This run uses the IHP SG13G2 PDK with a modified .lib file. The gates' delay, capacitance and power values were changed, so the results differ from those of the original IHP SG13G2. The other PDK files (.lef, .gds, wire RC) are unchanged.

--- config.mk ---
export PLATFORM = ihp-sg13g2
export DESIGN_NAME = wind_ctrl
export DESIGN_NICKNAME = d
export VERILOG_FILES = /design/src/rtl/game_pkg.sv /design/src/rtl/lfsr16.sv /design/src/rtl/wind_ctrl.sv
export SDC_FILE = /design/constraint.sdc
export NUM_CORES = 1
export LEC_CHECK = 0
export BUFFER_PORTS_ARGS = -buffer_cell sg13g2_buf_2
export CORE_UTILIZATION = 47
export CTS_CLUSTER_DIAMETER = 30
export CTS_CLUSTER_SIZE = 7
export DETAILED_ROUTE_END_ITERATION = 10
export LIB_FILES = /design/modified/sg13g2_stdcell_typ_1p20V_25C.lib
export PLACE_DENSITY = 0.79
export SLEW_MARGIN = 20
export SYNTH_ARGS = -nofsm -noshare
export SYNTH_HDL_FRONTEND = slang
export SYNTH_SLANG_ARGS = --single-unit
--- constraint.sdc ---
create_clock -name clk -period 1.1 [get_ports clk]
set_input_delay 0.055 -clock clk [delete_from_list [all_inputs] [get_ports clk]]
set_output_delay 0.055 -clock clk [all_outputs]
set_load 0.01 [all_outputs]
--- src/rtl/game_pkg.sv ---
// Shared types and helpers for the game datapath: wind FSM states, wind range
// constants, and small pure functions reused by the wind scheduler and LFSR.
package game_pkg;

  localparam int WIND_W = 7;
  localparam logic [WIND_W-1:0] WIND_CALM = 7'd64;

  typedef enum logic [1:0] {
    W_IDLE,
    W_LATCH,
    W_RAMP,
    W_DONE
  } wind_state_t;

  // Limit a raw wind draw to the configured [lo, hi] window.
  function automatic logic [WIND_W-1:0] clamp_wind(
    input logic [WIND_W-1:0] value,
    input logic [WIND_W-1:0] lo,
    input logic [WIND_W-1:0] hi
  );
    if (value < lo) return lo;
    if (value > hi) return hi;
    return value;
  endfunction

  // One step of a right-shifting Galois LFSR: taps are XORed in when the
  // bit shifted out is 1.
  function automatic logic [15:0] galois_step(
    input logic [15:0] state,
    input logic [15:0] mask
  );
    return state[0] ? ((state >> 1) ^ mask) : (state >> 1);
  endfunction

endpackage

--- src/rtl/lfsr16.sv ---
// Free-running 16-bit Galois LFSR; advances every clock and is shared by any
// block that needs a cheap pseudo-random value.
module lfsr16
  import game_pkg::*;
#(
  parameter logic [15:0] SEED = 16'hACE1,
  parameter logic [15:0] MASK = 16'hB400
) (
  input  logic        clk,
  input  logic        rst_n,
  output logic [15:0] q
);

  logic [15:0] q_q;
  logic [15:0] q_d;

  always_comb begin
    q_d = galois_step(q_q, MASK);
  end

  // NOTE: sequential state uses non-blocking (<=) so every flop samples the
  // pre-edge values; blocking here would create order-dependent simulation.
  always_ff @(posedge clk or negedge rst_n) begin
    if (!rst_n) begin
      q_q <= SEED;
    end else begin
      q_q <= q_d;
    end
  end

  assign q = q_q;

endmodule

--- src/rtl/wind_ctrl.sv ---
// Per-turn wind scheduler: latches a clamped random target on new_turn and
// ramps wind_force toward it by one unit per STEP_FRAMES vertical blanks.
module wind_ctrl
  import game_pkg::*;
#(
  parameter int                STEP_FRAMES = 2,
  parameter logic [WIND_W-1:0] WIND_MIN    = 7'd0,
  parameter logic [WIND_W-1:0] WIND_MAX    = 7'd127,
  parameter logic [15:0]       LFSR_SEED   = 16'hACE1
) (
  input  logic              clk,
  input  logic              rst_n,
  input  logic              new_turn,
  input  logic              vblnk,
  output logic [WIND_W-1:0] wind_force,
  output logic [WIND_W-1:0] wind_target,
  output logic [7:0]        wind_signed,
  output logic              busy,
  output logic              wind_ready
);

  localparam int FCNT_W = (STEP_FRAMES > 1) ? $clog2(STEP_FRAMES) : 1;
  localparam logic [FCNT_W-1:0] FCNT_LAST = FCNT_W'(STEP_FRAMES - 1);

  wind_state_t       state_q, state_d;
  logic              vblnk_q;
  logic              frame_tick;
  logic [FCNT_W-1:0] fcnt_q, fcnt_d;
  logic [WIND_W-1:0] force_q, force_d;
  logic [WIND_W-1:0] target_q, target_d;
  logic [7:0]        signed_q, signed_d;
  logic [15:0]       lfsr_q;
  logic              unused_lfsr_bits;

  lfsr16 #(
    .SEED (LFSR_SEED),
    .MASK (16'hB400)
  ) u_lfsr (
    .clk   (clk),
    .rst_n (rst_n),
    .q     (lfsr_q)
  );

  // Only the low bits seed the wind; the rest feed other random events.
  assign unused_lfsr_bits = ^lfsr_q[15:WIND_W];

  // One tick per frame: rising edge of vertical blank.
  assign frame_tick = vblnk & ~vblnk_q;

  // NOTE: every signal driven here gets a default first, so no path can leave
  // it unassigned and infer a latch.
  always_comb begin
    state_d  = state_q;
    fcnt_d   = fcnt_q;
    force_d  = force_q;
    target_d = target_q;

    unique case (state_q)
      W_IDLE: begin
        if (new_turn) state_d = W_LATCH;
      end
      W_LATCH: begin
        target_d = clamp_wind(lfsr_q[WIND_W-1:0], WIND_MIN, WIND_MAX);
        fcnt_d   = '0;
        state_d  = W_RAMP;
      end
      W_RAMP: begin
        // Equality wins over stepping, which is what prevents overshoot.
        if (force_q == target_q) begin
          state_d = W_DONE;
        end else if (frame_tick) begin
          if (fcnt_q == FCNT_LAST) begin
            fcnt_d  = '0;
            force_d = (target_q > force_q) ? force_q + WIND_W'(1)
                                           : force_q - WIND_W'(1);
          end else begin
            fcnt_d = fcnt_q + FCNT_W'(1);
          end
        end
      end
      W_DONE: begin
        state_d = W_IDLE;
      end
      default: begin
        state_d = W_IDLE;
      end
    endcase

    // Signed view tracks the next force so both registers update together.
    signed_d = {1'b0, force_d} - 8'd64;
  end

  always_ff @(posedge clk or negedge rst_n) begin
    if (!rst_n) begin
      state_q  <= W_IDLE;
      vblnk_q  <= 1'b0;
      fcnt_q   <= '0;
      force_q  <= WIND_CALM;
      target_q <= WIND_CALM;
      signed_q <= 8'd0;
    end else begin
      state_q  <= state_d;
      vblnk_q  <= vblnk;
      fcnt_q   <= fcnt_d;
      force_q  <= force_d;
      target_q <= target_d;
      signed_q <= signed_d;
    end
  end

  assign wind_force  = force_q;
  assign wind_target = target_q;
  assign wind_signed = signed_q;
  assign busy        = (state_q != W_IDLE);
  assign wind_ready  = (state_q == W_DONE);

endmodule

--- ihp-sg13g2_excerpts/config.mk ---
# Some lines of ihp-sg13g2/config.mk
# The design's config.mk overrides what is set with ?=.
export DONT_USE_CELLS += \
sg13g2_lgcp_1 \
sg13g2_sighold \
sg13g2_slgcp_1 \
sg13g2_dfrbp_2
export IO_PLACER_V ?= Metal2
export IO_PLACER_H ?= Metal3
export CORE_MARGIN ?= 17.5
export PLACE_DENSITY ?= 0.65
export MIN_ROUTING_LAYER    ?= Metal2
export MAX_ROUTING_LAYER    ?= Metal5
--- ihp-sg13g2_excerpts/tech.lef ---
# Some lines of ihp-sg13g2/lef/sg13g2_tech.lef
LAYER Metal2
  TYPE ROUTING ;
  DIRECTION VERTICAL ;
  PITCH 0.48 ;
  WIDTH 0.20 ;
END Metal2
LAYER Metal3
  TYPE ROUTING ;
  DIRECTION HORIZONTAL ;
  PITCH 0.42 ;
  WIDTH 0.20 ;
END Metal3
LAYER Metal4
  TYPE ROUTING ;
  DIRECTION VERTICAL ;
  PITCH 0.48 ;
  WIDTH 0.20 ;
END Metal4
LAYER Metal5
  TYPE ROUTING ;
  DIRECTION HORIZONTAL ;
  PITCH 0.42 ;
  WIDTH 0.20 ;
END Metal5
# Some lines of ihp-sg13g2/lef/sg13g2_stdcell.lef
SITE CoreSite
  CLASS CORE ;
  SIZE 0.48 BY 3.78 ;
END CoreSite
--- ihp-sg13g2_excerpts/setRC.tcl ---
# Some lines of ihp-sg13g2/setRC.tcl
# kohm/um and pF/um, for estimates until the routed wires are extracted.
set_layer_rc -layer Metal2 -resistance 2.53519E-03 -capacitance 1.69121E-04
set_layer_rc -layer Metal3 -resistance 1.54329E-03 -capacitance 1.82832E-04
set_layer_rc -layer Metal4 -resistance 6.31424E-04 -capacitance 1.66454E-04
set_layer_rc -layer Metal5 -resistance 6.84051E-04 -capacitance 8.57431E-05
set_wire_rc -signal -resistance 2.07259E-03 -capacitance 1.73072E-04
set_wire_rc -clock -resistance 2.48603E-03 -capacitance 1.44812E-04
--- ihp-sg13g2_excerpts/modified/cells.lib ---
/* modified .lib: these are not the original PDK's values */
/* An excerpt, not the whole library; the values are the modified ones that the flow read. Cells:
   for some kinds of gate, the type with the most instances after synthesis of run 1. Some cells of
   the worst setup path after layout of run 1 are included. Delay tables are given for some arcs of
   that path, cut to the rows and columns near its slews and loads. Of an arc's conditions, only
   those that set its delay on the path are kept. The other tables are samples, cut to their first
   index points. Other cells, attributes and tables are omitted. */
/* /design/modified/sg13g2_stdcell_typ_1p20V_25C.lib (modified) */
library (sg13g2_stdcell_typ_1p20V_25C) {
  delay_model : table_lookup;
  capacitive_load_unit (1,pf);
  leakage_power_unit : "1pW";
  time_unit : "1ns";
  voltage_unit : "1V";
  nom_voltage : 1.2;
  power_lut_template (POWER_7x7ds1) {
    variable_1 : input_transition_time;
    variable_2 : total_output_net_capacitance;
  }
  lu_table_template (TIMING_DELAY_7x7ds1) {
    variable_1 : input_net_transition;
    variable_2 : total_output_net_capacitance;
  }
  power_lut_template (passive_POWER_7x1ds1) {
    variable_1 : input_transition_time;
  }
  cell (sg13g2_a221oi_1) {
    area : 14.5152;
    cell_leakage_power : 243.098;
    pin (Y) {
      direction : "output";
      function : "!((A1*A2)+(B1*B2)+C1)";
      timing () {
        related_pin : "B1";
        timing_sense : negative_unate;
        timing_type : combinational;
        when : "(A1 * !A2 * B2 * !C1)";
        cell_rise (TIMING_DELAY_7x7ds1) {
          index_1 ("0.0186, 0.0966, 0.174");
          index_2 ("0.001, 0.0234");
          values ( \
            "0.0534439, 0.16589", \
            "0.0683788, 0.182532", \
            "0.0792882, 0.197074" \
          );
        }
      }
    }
    pin (A1) {
      direction : "input";
      capacitance : 0.00213592;
    }
    pin (A2) {
      direction : "input";
      capacitance : 0.00216178;
    }
    pin (B1) {
      direction : "input";
      capacitance : 0.00210566;
    }
    pin (B2) {
      direction : "input";
      capacitance : 0.00217482;
    }
    pin (C1) {
      direction : "input";
      capacitance : 0.00205625;
    }
  }
  cell (sg13g2_and3_1) {
    area : 12.7008;
    cell_leakage_power : 174.528;
    pin (X) {
      direction : "output";
      function : "(A*B*C)";
      timing () {
        related_pin : "A";
        timing_sense : positive_unate;
        timing_type : combinational;
        cell_rise (TIMING_DELAY_7x7ds1) {
          index_1 ("0.0186, 0.0966");
          index_2 ("0.001, 0.0234, 0.039");
          values ( \
            "0.0449502, 0.082754, 0.104735", \
            "0.06085, 0.098909, 0.121035" \
          );
        }
      }
    }
    pin (A) {
      direction : "input";
      capacitance : 0.00210465;
    }
    pin (B) {
      direction : "input";
      capacitance : 0.00208696;
    }
    pin (C) {
      direction : "input";
      capacitance : 0.00209366;
    }
  }
  cell (sg13g2_buf_1) {
    area : 7.2576;
    cell_leakage_power : 156.65;
    pin (X) {
      direction : "output";
      function : "A";
      timing () {
        related_pin : "A";
        timing_sense : positive_unate;
        timing_type : combinational;
        cell_rise (TIMING_DELAY_7x7ds1) {
          index_1 ("0.0186, 0.0966, 0.174");
          index_2 ("0.001, 0.0234");
          values ( \
            "0.0467188, 0.108396", \
            "0.0779958, 0.140274", \
            "0.0975607, 0.160532" \
          );
        }
      }
    }
    pin (A) {
      direction : "input";
      capacitance : 0.00190125;
    }
  }
  cell (sg13g2_dfrbpq_1) {
    area : 48.9888;
    cell_leakage_power : 617.724;
    pin (Q) {
      direction : "output";
      function : "IQ";
      timing () {
        related_pin : "CLK";
        timing_sense : non_unate;
        timing_type : rising_edge;
        cell_rise (TIMING_DELAY_7x7ds1) {
          index_1 ("0.0186, 0.0966");
          index_2 ("0.001, 0.0234");
          values ( \
            "0.139118, 0.197185", \
            "0.172556, 0.231135" \
          );
        }
      }
    }
    pin (CLK) {
      direction : "input";
      capacitance : 0.00199417;
      internal_power () {
        rise_power (passive_POWER_7x1ds1) {
          index_1 ("0.0186, 0.0966");
          values ( \
            "0.0121515, 0.0117266" \
          );
        }
      }
    }
    pin (D) {
      direction : "input";
      capacitance : 0.00102213;
    }
    pin (RESET_B) {
      direction : "input";
      capacitance : 0.0036624;
    }
    ff (IQ,IQN) {
      clear : "RESET_B'";
      clocked_on : "CLK";
      next_state : "D";
    }
  }
  cell (sg13g2_inv_1) {
    area : 5.4432;
    cell_leakage_power : 161.288;
    pin (Y) {
      direction : "output";
      function : "!(A)";
      timing () {
        related_pin : "A";
        timing_sense : negative_unate;
        timing_type : combinational;
        cell_rise (TIMING_DELAY_7x7ds1) {
          index_1 ("0.0186, 0.0966");
          index_2 ("0.001, 0.0234");
          values ( \
            "0.013984, 0.0577299", \
            "0.0270867, 0.0866177" \
          );
        }
      }
    }
    pin (A) {
      direction : "input";
      capacitance : 0.0029248;
    }
  }
  cell (sg13g2_mux2_1) {
    area : 18.144;
    cell_leakage_power : 300.534;
    pin (X) {
      direction : "output";
      function : "(!S*A0)+(S*A1)";
      internal_power () {
        related_pin : "S";
        rise_power (POWER_7x7ds1) {
          index_1 ("0.0186, 0.0966, 0.174");
          index_2 ("0.001, 0.0234, 0.039");
          values ( \
            "0.00698911, 0.00728217, 0.00730335", \
            "0.00691878, 0.00719698, 0.00724195", \
            "0.00689476, 0.00711844, 0.00716587" \
          );
        }
      }
    }
    pin (A0) {
      direction : "input";
      capacitance : 0.00205761;
    }
    pin (A1) {
      direction : "input";
      capacitance : 0.00213461;
    }
    pin (S) {
      direction : "input";
      capacitance : 0.00373723;
    }
  }
  cell (sg13g2_mux2_2) {
    area : 19.9584;
    pin (X) {
      direction : "output";
      function : "(!S*A0)+(S*A1)";
      timing () {
        related_pin : "S";
        timing_sense : negative_unate;
        timing_type : combinational;
        when : "(A0 * !A1)";
        cell_fall (TIMING_DELAY_7x7ds1) {
          index_1 ("0.0186, 0.0966, 0.174");
          index_2 ("0.001, 0.0468");
          values ( \
            "0.126368, 0.188458", \
            "0.15272, 0.215009", \
            "0.169553, 0.231688" \
          );
        }
      }
    }
    pin (A0) {
      direction : "input";
      capacitance : 0.00205134;
    }
    pin (A1) {
      direction : "input";
      capacitance : 0.0021277;
    }
    pin (S) {
      direction : "input";
      capacitance : 0.00373121;
    }
  }
  cell (sg13g2_nand2_1) {
    area : 7.2576;
    cell_leakage_power : 114.556;
    pin (Y) {
      direction : "output";
      function : "!(A*B)";
    }
    pin (A) {
      direction : "input";
      capacitance : 0.00291479;
    }
    pin (B) {
      direction : "input";
      capacitance : 0.0030079;
    }
  }
  cell (sg13g2_nand4_1) {
    area : 10.8864;
    pin (Y) {
      direction : "output";
      function : "!(A*B*C*D)";
      timing () {
        related_pin : "D";
        timing_sense : negative_unate;
        timing_type : combinational;
        cell_fall (TIMING_DELAY_7x7ds1) {
          index_1 ("0.0186, 0.0966, 0.174");
          index_2 ("0.001, 0.0234");
          values ( \
            "0.0522625, 0.164361", \
            "0.0685402, 0.182691", \
            "0.079695, 0.197465" \
          );
        }
      }
    }
    pin (A) {
      direction : "input";
      capacitance : 0.00289974;
    }
    pin (B) {
      direction : "input";
      capacitance : 0.00304044;
    }
    pin (C) {
      direction : "input";
      capacitance : 0.00305936;
    }
    pin (D) {
      direction : "input";
      capacitance : 0.00302933;
    }
  }
  cell (sg13g2_nor3_1) {
    area : 9.072;
    cell_leakage_power : 194.922;
    pin (Y) {
      direction : "output";
      function : "!(A+B+C)";
      timing () {
        related_pin : "A";
        timing_sense : negative_unate;
        timing_type : combinational;
        cell_rise (TIMING_DELAY_7x7ds1) {
          index_1 ("0.0186, 0.0966, 0.174");
          index_2 ("0.001, 0.0234");
          values ( \
            "0.0445246, 0.159849", \
            "0.0593572, 0.175731", \
            "0.0683652, 0.188316" \
          );
        }
      }
    }
    pin (A) {
      direction : "input";
      capacitance : 0.0021378;
    }
    pin (B) {
      direction : "input";
      capacitance : 0.0021458;
    }
    pin (C) {
      direction : "input";
      capacitance : 0.00205812;
    }
  }
  cell (sg13g2_o21ai_1) {
    area : 9.072;
    cell_leakage_power : 189.96;
    pin (Y) {
      direction : "output";
      function : "!((A1+A2)*B1)";
      timing () {
        related_pin : "A1";
        timing_sense : negative_unate;
        timing_type : combinational;
        cell_rise (TIMING_DELAY_7x7ds1) {
          index_1 ("0.0186, 0.0966, 0.174");
          index_2 ("0.001, 0.0234");
          values ( \
            "0.0621626, 0.207973", \
            "0.0886739, 0.23811", \
            "0.105912, 0.263901" \
          );
        }
      }
    }
    pin (A1) {
      direction : "input";
      capacitance : 0.00259609;
    }
    pin (A2) {
      direction : "input";
      capacitance : 0.00257226;
    }
    pin (B1) {
      direction : "input";
      capacitance : 0.00247142;
    }
  }
  cell (sg13g2_or2_1) {
    area : 9.072;
    pin (X) {
      direction : "output";
      function : "(A+B)";
      timing () {
        related_pin : "B";
        timing_sense : positive_unate;
        timing_type : combinational;
        cell_rise (TIMING_DELAY_7x7ds1) {
          index_1 ("0.0186, 0.0966");
          index_2 ("0.001, 0.0234");
          values ( \
            "0.0297487, 0.0671551", \
            "0.0492278, 0.0870316" \
          );
        }
      }
    }
    pin (A) {
      direction : "input";
      capacitance : 0.00180219;
    }
    pin (B) {
      direction : "input";
      capacitance : 0.0016769;
    }
  }
  cell (sg13g2_or3_1) {
    area : 12.7008;
    cell_leakage_power : 163.377;
    pin (X) {
      direction : "output";
      function : "(A+B+C)";
      timing () {
        related_pin : "A";
        timing_sense : positive_unate;
        timing_type : combinational;
        cell_fall (TIMING_DELAY_7x7ds1) {
          index_1 ("0.0966, 0.174");
          index_2 ("0.001, 0.0234");
          values ( \
            "0.0911846, 0.133991", \
            "0.101931, 0.145412" \
          );
        }
      }
    }
    pin (A) {
      direction : "input";
      capacitance : 0.00189379;
    }
    pin (B) {
      direction : "input";
      capacitance : 0.00184517;
    }
    pin (C) {
      direction : "input";
      capacitance : 0.00175425;
    }
  }
  cell (sg13g2_xnor2_1) {
    area : 14.5152;
    cell_leakage_power : 389.534;
    pin (Y) {
      direction : "output";
      function : "!(A^B)";
      timing () {
        related_pin : "B";
        timing_sense : positive_unate;
        timing_type : combinational;
        when : "A";
        cell_fall (TIMING_DELAY_7x7ds1) {
          index_1 ("0.0186, 0.0966");
          index_2 ("0.001, 0.0234");
          values ( \
            "0.0568325, 0.12892", \
            "0.0821268, 0.156121" \
          );
        }
      }
      internal_power () {
        related_pin : "B";
        rise_power (POWER_7x7ds1) {
          index_1 ("0.0186, 0.0966, 0.174");
          index_2 ("0.001, 0.0234");
          values ( \
            "0.00628418, 0.00625806", \
            "0.0060178, 0.00614234", \
            "0.00602221, 0.00615336" \
          );
        }
      }
    }
    pin (A) {
      direction : "input";
      capacitance : 0.00477852;
    }
    pin (B) {
      direction : "input";
      capacitance : 0.00432506;
    }
  }
}
(results with the modified .lib)
### The excerpt's cells in the synthesized netlist of run 1

Instances and area:

| library cell | count | total area (um^2) |
|---|---|---|
| dfrbpq_1 | 35 | 1,714.6 |
| inv_1 | 14 | 76.2 |
| nand2_1 | 10 | 72.6 |
| xnor2_1 | 8 | 116.1 |
| buf_1 | 8 | 58.1 |
| nor3_1 | 7 | 63.5 |
| mux2_1 | 6 | 108.9 |
| o21ai_1 | 4 | 36.3 |
| a221oi_1 | 3 | 43.5 |
| and3_1 | 3 | 38.1 |
| or3_1 | 3 | 38.1 |
| nand4_1 | 3 | 32.7 |
| or2_1 | 3 | 27.2 |
| mux2_2 | 1 | 20.0 |
| other types (16) | 39 | 468.0 |
| all cells | 147 | 2,913.8 |

### Slew, load and delay along the final worst setup path of run 1

With extracted wires. A load is pins plus wire; the timer also models wire resistance, so a delay can differ from the table's value at that load.

| start of the path | value |
|---|---|
| kind | register to register |
| launch clock arrival | 0.1931 ns |

Arc by arc:

| library cell | pins | transitions | wire delay to the input (ns) | slew at the input (ns) | fanout | load capacitance (pF) | cell delay (ns) |
|---|---|---|---|---|---|---|---|
| dfrbpq_1 | CLK to Q | rise to rise | 0.0000 | 0.0318 | 4 | 0.0204 | 0.1950 |
| xnor2_1 | A to Y | rise to rise | 0.0001 | 0.0801 | 1 | 0.0034 | 0.0828 |
| nand4_1 | D to Y | rise to fall | 0.0000 | 0.0511 | 4 | 0.0124 | 0.1163 |
| or3_1 | A to X | fall to fall | 0.0001 | 0.1055 | 1 | 0.0052 | 0.1005 |
| a221oi_1 | B1 to Y | fall to rise | 0.0001 | 0.0228 | 2 | 0.0051 | 0.0747 |
| or2_1 | B to X | rise to rise | 0.0000 | 0.0729 | 5 | 0.0203 | 0.0757 |
| mux2_2 | S to X | rise to fall | 0.0002 | 0.0513 | 1 | 0.0050 | 0.1429 |
| xnor2_1 | B to Y | fall to fall | 0.0000 | 0.0311 | 1 | 0.0017 | 0.0632 |

| at the end point | value |
|---|---|
| data arrival time | 1.0448 ns |
| required time | 1.1965 ns |
| setup slack | 0.1517 ns |

(results with the modified .lib)
==> results.sh, run 1 <==
export IMPL_status="finished, final reports clean"
export IMPL_crit_buf_inv=0
export IMPL_final_cells=191
export IMPL_grt_pass1_vias=1199
export IMPL_synth_area_mm2=0.00291
export IMPL_gp_congestion=0.454
export IMPL_ys_warn_count=1
export IMPL_p_leak_nw=299
export IMPL_crit_type="reg2reg"
export IMPL_clk_latency_ps=200
export IMPL_worst_slew_pin_slew_ps=171
export IMPL_cts_buffers=9
export IMPL_synth_comb_area_leader="simple AND/OR/NAND/NOR gates"
export IMPL_clk_path_buf_depth=2
export IMPL_dieArea_mm2=0.0129
export IMPL_cts_sinks=35
export IMPL_mappedNetlistNets=151
export IMPL_drv_cap=0
export IMPL_wl_per_cell_um=25.0
export IMPL_die_h_um=114
export IMPL_cts_htree_levels=3
export IMPL_start_util=0.493
export IMPL_drive_above_1_share=0.230
export IMPL_vias_per_cell=5.97
export IMPL_yosysUniqueCellTypes=30
export IMPL_drcViolationCount=0
export IMPL_ant_nets=0
export IMPL_rsz0062_at_grt="no"
export IMPL_final_util=0.562
export IMPL_slew_violations=0
export IMPL_postSynthCellCount=147
export IMPL_placed_cells=175
export IMPL_n_antenna_cell=0
export IMPL_arrival_ps=1040
export IMPL_relSlewSlack=0.932
export IMPL_cp_end_kind="register"
export IMPL_cts_tree="done"
export IMPL_path_max_fanout=5
export IMPL_synth_compound_area_frac=0.0610
export IMPL_skew_ps=5.81
export IMPL_antenna_found_initial=0
export IMPL_drv_fanout=0
export IMPL_ios=28
export IMPL_routed_wl_metal4_um=163
export IMPL_postPlaceCellArea_mm2=0.00312
export IMPL_critPathMaxStageDelay_ps=190
export IMPL_critical_path_cell_chain="xnor2_1, nand4_1, or3_1, a221oi_1, or2_1, mux2_2, xnor2_1"
export IMPL_fin_setup_tns_ps=0
export IMPL_yosys_area_top_type="dfrbpq_1"
export IMPL_hpwl_mm=3.60
export IMPL_crit_top_cell="xnor2_1"
export IMPL_die_w_um=114
export IMPL_min_period_ps=948
export IMPL_critPathLaunchType="register"
export IMPL_syn_to_final_growth_pct=14.1
export IMPL_synthSimpleGateAreaFrac=0.166
export IMPL_ys_seq_area_frac=0.588
export IMPL_fp_coreArea_mm2=0.00591
export IMPL_synth_top_area_share=0.588
export IMPL_nWellTaps=0
export IMPL_wl_metal2_mm=2.43
export IMPL_dr_wl_metal3_mm=2.19
export IMPL_fin_crit_sh=0.862
export IMPL_setup_slack_ps=152
export IMPL_grt_pass1_wl_mm=8.01
export IMPL_min_path_type="in2async"
export IMPL_grt_max_degree=9
export IMPL_peakVddDrop_mv=7.40
export IMPL_synth_mux_area_frac=0.0442
export IMPL_power_density_mw_per_mm2=990
export IMPL_gr_total_overflow=0
export IMPL_finalNetCount=192
export IMPL_slowest_stage="dfrbpq_1"
export IMPL_row_count=20
export IMPL_clk_pin_slew_ps=40
export IMPL_synth_xor_area_share=0.0697
export IMPL_synth_avg_cell_area_um2=19.8
export IMPL_numPortBuffers=27
export IMPL_dr_pass1_iters=4
export IMPL_synth_area_leaders="dfrbpq_1 (59%), xnor2_1 (4.0%), mux2_1 (3.7%)"
export IMPL_gr_usage_all_layers=0.0585
export IMPL_max_freq_mhz=1050
export IMPL_vias=1140
export IMPL_place_ws_ps=152
export IMPL_finalWirelength_mm=4.78
export IMPL_ys_ff_latch=35
export IMPL_root_buffer="buf_4"
export IMPL_dr_first_iter_drc_count=73
export IMPL_setup_viol=0
export IMPL_postLayoutCellArea_mm2=0.00333
export IMPL_required_ps=1200
export IMPL_crit_family="simple AND/OR/NAND/NOR gates"
export IMPL_final_hold_viol_count=0
[path summary, 6_finish.rpt]
path | startpoint | endpoint | slack, ps | depth (start not counted)
max | wind_target[3]$_DFFE_PN0P_ | wind_signed[2]$_DFFE_PN0P_ | 150 | 7
min | rst_n | wind_target[6]$_DFFE_PN1P_ | 30 | 1
max reg2reg | wind_target[3]$_DFFE_PN0P_ | wind_signed[2]$_DFFE_PN0P_ | 150 | 7
min reg2reg | u_lfsr.q[7]$_DFF_PN1_ | u_lfsr.q[6]$_DFF_PN1_ | 170 | 0
max in group asynchronous | rst_n | wind_target[0]$_DFFE_PN0P_ | 720 | 3
min in group clk | u_lfsr.q[7]$_DFF_PN1_ | u_lfsr.q[6]$_DFF_PN1_ | 170 | 0
[stage by stage]
stage | hold slack (ps) | power, mW
after detailed placement | 144 | 2.58
after global routing | 19.9 | 3.46
final | 31.5 | 3.29
after floorplan | 83.7 | 2.42
after global placement | 145 | 2.56
after CTS | 22.5 | 3.32
[sequential cells by signal, summed over array words and instances, names as in the netlist]
| signal | cells |
|---|---|
| wind_target | 7 |
| state_q | 2 |
| wind_signed | 7 |
| u_lfsr.q | 16 |
| fcnt_q | 1 |
| vblnk_q | 1 |
| wind_force | 1 |
[metal layers]
metal / GRT usage / share of wire
Metal2: 0.148 / 0.51
Metal4: 0.00150 / 0.034
Metal5: 0 / 0
Metal3: 0.0916 / 0.46
[cell type report]
class | count | area, um^2
Fill cell | 337 | 2590
Inverter | 14 | 76.2
Sequential cell | 35 | 1710
Multi-Input combinational cell | 87 | 994
Timing Repair Buffer | 41 | 365
Clock buffer | 14 | 176
[what timing repair did]
action	4_1_cts	5_1_grt
setup buffers	0	0
resized for setup	0	0
hold buffers	2	0
endpoints found under the hold margin	2	0
[where the power goes]
part,switching (mW),internal (mW)
registers,0.0804,1.98
logic,0.251,0.261
clock network,0.252,0.466
[cell usage after synthesis]
cell / instances
nand2b_1: 6
nand4_1: 3
nor4_1: 2
and2_1: 2
mux2_2: 1
xnor2_1: 8
or3_1: 3
and4_1: 1
nand2_1: 10
a21oi_1: 3
dfrbpq_1: 35
a22oi_1: 3
a221oi_1: 3
mux2_1: 6
buf_8: 3
or2_2: 1
nand3b_1: 1
nor2b_1: 2
nand3_1: 1
nor2_1: 3
or4_1: 1
a21o_1: 3
or2_1: 3
nor3_1: 7
inv_1: 14
buf_1: 8
xor2_1: 6
and3_1: 3
o21ai_1: 4
or4_2: 1
[cells by family after synthesis]
family | Yosys count
simple gates | 50
flops | 35
buf+inv | 25
compound gates | 16
xor+xnor | 14
mux | 7
[cell usage in the layout (no fill, tap or decap), types with 2 or more instances in the layout]
master         count
dfrbpq_1          35
buf_2             32
inv_1             14
buf_1             12
nand2_1           10
buf_4              9
xnor2_1            8
nor3_1             7
nand2b_1           6
xor2_1             6
mux2_1             6
o21ai_1            4
nor2_1             3
nand4_1            3
a221oi_1           3
or3_1              3
or2_1              3
and3_1             3
a21o_1             3
a22oi_1            3
a21oi_1            3
nor2b_1            2
and2_1             2
nor4_1             2
dlygate4sd3_1      2
(Power assumes the default switching activity.)
==> run 2, diff against run 1 <==
- CORE_ASPECT_RATIO: default -> 1.2
(results with the modified .lib)
==> run 2 against run 1 <==
  * Sequential power about the same
  * Setup slack got worse by 9.2 ps
  * Worst hold slack about the same
  * Clock-buffer cell count unchanged
  * Final cell count unchanged
  * Critical path depth unchanged
  * Clock skew decreased by 1.5 ps
  * Largest power group unchanged
==> results.sh, run 2 (synthesis gave the netlist of run 1 again) <==
export IMPL_drv_fanout=0
export IMPL_grt_max_degree=9
export IMPL_row_count=22
export IMPL_final_common_cell="dfrbpq_1"
export IMPL_p_leak_nw=310
export IMPL_die_h_um=121
export IMPL_setup_slack_ps=143
export IMPL_gp_congestion=0.466
export IMPL_gr_usage_all_layers=0.0574
export IMPL_postPlaceCellArea_mm2=0.00312
export IMPL_syn_to_final_growth_pct=14.1
export IMPL_placed_cells=175
export IMPL_dr_first_iter_drc_count=76
export IMPL_cts_resized=0
export IMPL_clk_path_buf_depth=2
export IMPL_clk_pin_slew_ps=40
export IMPL_power_density_mw_per_mm2=989
export IMPL_largest_reg_flops=16
export IMPL_fin_crit_sh=0.870
export IMPL_nWellTaps=0
export IMPL_setup_viol=0
export IMPL_crit_type="reg2reg"
export IMPL_ant_nets=0
export IMPL_final_util=0.559
export IMPL_total_power_mw=3.29
export IMPL_mostFrequentLayoutCells="dfrbpq_1 (35), buf_2 (32), inv_1 (14)"
export IMPL_worst_slew_pin_slew_ps=164
export IMPL_peakVddDrop_mv=7.69
export IMPL_die_w_um=107
export IMPL_skew_ps=4.29
export IMPL_fp_coreArea_mm2=0.00595
export IMPL_n_antenna_cell=0
export IMPL_cts_htree_levels=3
export IMPL_drive_above_1_share=0.230
export IMPL_numPortBuffers=27
export IMPL_min_period_ps=957
export IMPL_root_buffer="buf_4"
export IMPL_cts_tree="done"
export IMPL_arrival_ps=1050
export IMPL_status="finished, final reports clean"
export IMPL_final_hold_viol_count=0
export IMPL_slew_violations=0
export IMPL_vias_per_cell=6.13
export IMPL_grt_pass1_wl_mm=7.78
export IMPL_postLayoutCellArea_mm2=0.00333
export IMPL_cts_sinks=35
export IMPL_finalWirelength_mm=4.81
export IMPL_grt_pass1_vias=1176
export IMPL_dr_pass1_iters=4
export IMPL_clk_latency_ps=200
export IMPL_gr_total_overflow=0
export IMPL_cts_buffers=9
export IMPL_ios=28
export IMPL_dieArea_mm2=0.0130
export IMPL_drv_cap=0
export IMPL_min_path_type="in2async"
export IMPL_critPathLaunchType="register"
export IMPL_cp_end_kind="register"
export IMPL_start_util=0.490
export IMPL_rsz0062_at_grt="no"
export IMPL_place_ws_ps=162
export IMPL_max_freq_mhz=1040
export IMPL_relSlewSlack=0.934
export IMPL_required_ps=1190
export IMPL_wl_per_cell_um=25.2
export IMPL_final_cells=191
export IMPL_fin_setup_tns_ps=0
export IMPL_hpwl_mm=3.62
export IMPL_hold_ws_ps=31.3
export IMPL_path_max_fanout=5
export IMPL_cts_setup_buffers=0
export IMPL_vias=1170
export IMPL_antenna_found_initial=0
export IMPL_drcViolationCount=0
export IMPL_finalNetCount=192
## run 2: cell counts in the layout (fill, tap and decap cells not counted)
Identical to the previous run, type by type.
## run 2: report_power, final
part	internal, mW	switching [mW]	total, mW
clock	0.466	0.249	0.715
sequential	1.98	0.0794	2.06
combinational	0.262	0.252	0.514
## run 2: metal layers
metal	GRT usage	wire, um	vias up
Metal3	0.0846	2040	34
Metal2	0.153	2590	531
Metal5	0	0	-
Metal1	-	-	605
Metal4	0	172	0
## run 2: worst paths after layout
| path | start | endpoint | slack, ps | depth (start not counted) |
|---|---|---|---|---|
| worst max-delay path | wind_target[5]$_DFFE_PN0P_ | wind_signed[3]$_DFFE_PN0P_ | 140 | 7 |
| worst min-delay path | rst_n | u_lfsr.q[7]$_DFF_PN1_ | 30 | 1 |
| worst max register to register | wind_target[5]$_DFFE_PN0P_ | wind_signed[3]$_DFFE_PN0P_ | 140 | 7 |
| worst min register to register | u_lfsr.q[7]$_DFF_PN1_ | u_lfsr.q[6]$_DFF_PN1_ | 170 | 0 |
| max in group asynchronous | rst_n | wind_signed[6]$_DFF_PN0_ | 720 | 3 |
| min in group clk | u_lfsr.q[7]$_DFF_PN1_ | u_lfsr.q[6]$_DFF_PN1_ | 170 | 0 |
## run 2: layout make-up
cell class	instances	area [um^2]
repair buffers	41	365
multi-input cells	87	994
inverters	14	76.2
clock buffers	14	176
flip-flops and latches	35	1710
fillers	315	2620
## run 2: what timing repair did
item,4_1_cts,5_1_grt
hold buffers,2,0
hold endpoints to repair,2,0
endpoints found under the setup margin,0,0
## run 2: worst max-delay path, cell delays in order, from the launching register on
cell,delay (ps)
dfrbpq_1,190
xnor2_1,90
nand4_1,110
or3_1,100
a221oi_1,80
or2_1,80
mux2_1,130
xor2_1,80
==> run 3, diff against run 2 <==
- PLACE_DENSITY: 0.79 -> 0.82
- REMOVE_ABC_BUFFERS: default -> 1
- clock period: 1.1 -> 0.85 ns (I/O delays scaled with it)
(results with the modified .lib)
==> run 3 against run 2 <==
  * The flow now finishes with violations (setup timing)
  * Highest routed layer is now Metal5
  * Largest power group unchanged
  * Sequential cell count stayed put
  * Utilization is 5.2 points higher
  * Critical path type unchanged
  * Wire length is 11% higher
  * First-iteration DRC count is 24% lower
==> results.sh, run 3 (synthesis gave the netlist of run 1 again) <==
export IMPL_peakVddDrop_mv=5.89
export IMPL_critical_path_cell_chain="buf_2, nand2b_1, a221oi_1, buf_1, or3_1, o21ai_1, a21o_1, a22oi_1, xnor2_1"
export IMPL_dr_pass1_iters=4
export IMPL_drv_fanout=0
export IMPL_status="finished with violations"
export IMPL_largest_reg_flops=16
export IMPL_gr_usage_all_layers=0.0623
export IMPL_required_ps=940
export IMPL_ff_latch_area_mm2=0.00172
export IMPL_die_h_um=121
export IMPL_worst_slew_pin_slew_ps=181
export IMPL_ant_nets=0
export IMPL_crit_buf_inv=2
export IMPL_clk_pin_slew_ps=40
export IMPL_setup_viol=7
export IMPL_crit_family="compound AO/OA/AOI/OAI gates"
export IMPL_antenna_found_initial=0
export IMPL_nWellTaps=0
export IMPL_final_cells=215
export IMPL_slew_violations=0
export IMPL_clk_path_buf_depth=2
export IMPL_path_max_fanout=3
export IMPL_min_path_type="in2async"
export IMPL_drv_cap=0
export IMPL_setup_slack_ps=-67.2
export IMPL_fin_crit_sh=1.08
export IMPL_wl_per_cell_um=24.7
export IMPL_r2r_setup_slack_ps=-70
export IMPL_max_freq_mhz=1090
export IMPL_critPathLaunchType="register"
export IMPL_clk_latency_ps=200
export IMPL_vias=1269
export IMPL_skew_ps=4.68
export IMPL_start_util=0.490
export IMPL_min_period_ps=917
export IMPL_root_buffer="buf_4"
export IMPL_hold_ws_ps=39.8
export IMPL_drive_above_1_share=0.316
export IMPL_total_power_mw=4.43
export IMPL_multiInputGateArea_mm2=0.00104
export IMPL_n_antenna_cell=0
export IMPL_ios=28
export IMPL_final_hold_viol_count=0
export IMPL_syn_to_final_growth_pct=24.7
export IMPL_fill_cells=305
export IMPL_cp_end_kind="register"
export IMPL_finalWirelength_mm=5.31
export IMPL_cts_tree="done"
export IMPL_die_w_um=107
export IMPL_hpwl_mm=3.92
export IMPL_relSlewSlack=0.928
export IMPL_place_ws_ps=-61.7
export IMPL_rsz0062_at_grt="yes"
export IMPL_arrival_ps=1010
export IMPL_dieArea_mm2=0.0130
export IMPL_drcViolationCount=0
export IMPL_final_common_cell="buf_2"
export IMPL_gr_total_overflow=0
export IMPL_finalNetCount=216
export IMPL_p_leak_nw=282
export IMPL_slowest_stage="dfrbpq_2"
export IMPL_row_count=22
export IMPL_grt_pass1_vias=1331
export IMPL_grt_pass1_wl_mm=8.52
export IMPL_vias_per_cell=5.90
export IMPL_violations="setup timing"
export IMPL_mostFrequentLayoutCells="buf_2 (39), dfrbpq_1 (30), buf_1 (24)"
export IMPL_power_density_mw_per_mm2=1220
export IMPL_critPathMaxStageDelay_ps=170
export IMPL_numPortBuffers=27
export IMPL_cts_sinks=35
export IMPL_grt_max_degree=9
export IMPL_cts_buffers=9
export IMPL_fp_coreArea_mm2=0.00595
export IMPL_dr_first_iter_drc_count=58
export IMPL_gp_congestion=0.465
export IMPL_crit_type="reg2reg"
export IMPL_placed_cells=194
export IMPL_cts_htree_levels=3
run 3: cell count changes in the layout (fill, tap and decap cells not counted), moves of 2 or more:
cell / delta
buf_1: +12
nor3_1: -3
buf_2: +7
nor3_2: +3
buf_8: +3
buf_4: +2
dfrbpq_2: +5
a21oi_1: -2
a21oi_2: +2
dfrbpq_1: -5
run 3: layer usage:
metal,global-route usage,routed length (um)
Metal2,0.166,2880
Metal3,0.0848,2120
Metal5,0,2
Metal4,0.00897,311
run 3: timing repair:
item	4_1_cts	5_1_grt
hold buffers	2	0
cloned	0	0
endpoints found under the setup margin	8	9
pin swaps	11	11
hold endpoints to repair	2	0
setup buffers	4	3
resized for setup	8	16
run 3: layout make-up:
type | instances | share of cell area
repair buffers | 65 | 0.169
inverters | 14 | 0.0210
clock buffers | 14 | 0.0485
flip-flops and latches | 35 | 0.475
multi-input cells | 87 | 0.287
run 3: stage by stage:
stage	util	instance area, um^2	TNS [ps]
after floorplan	-	2790	-180
after global placement	0.549	3260	-3.95
after detailed placement	0.549	3260	-304
after CTS	0.595	3540	-263
after global routing	0.611	3630	-711
final	0.611	3630	-306
run 3: report_power, final:
part,internal [mW],switching (mW)
Combinational,0.453,0.385
Sequential,2.58,0.0813
Clock,0.603,0.332
run 3: worst paths after layout:
path	start	end	cells after the start
max	wind_signed[3]$_DFFE_PN0P_	wind_signed[5]$_DFFE_PN0P_	9
max in group asynchronous	rst_n	u_lfsr.q[5]$_DFF_PN1_	2
min reg2reg	u_lfsr.q[9]$_DFF_PN0_	u_lfsr.q[8]$_DFF_PN0_	0
max reg2reg	wind_signed[3]$_DFFE_PN0P_	wind_signed[5]$_DFFE_PN0P_	9
min in group clk	vblnk	fcnt_q$_DFFE_PN0P_	6
min	rst_n	u_lfsr.q[2]$_DFF_PN0_	1
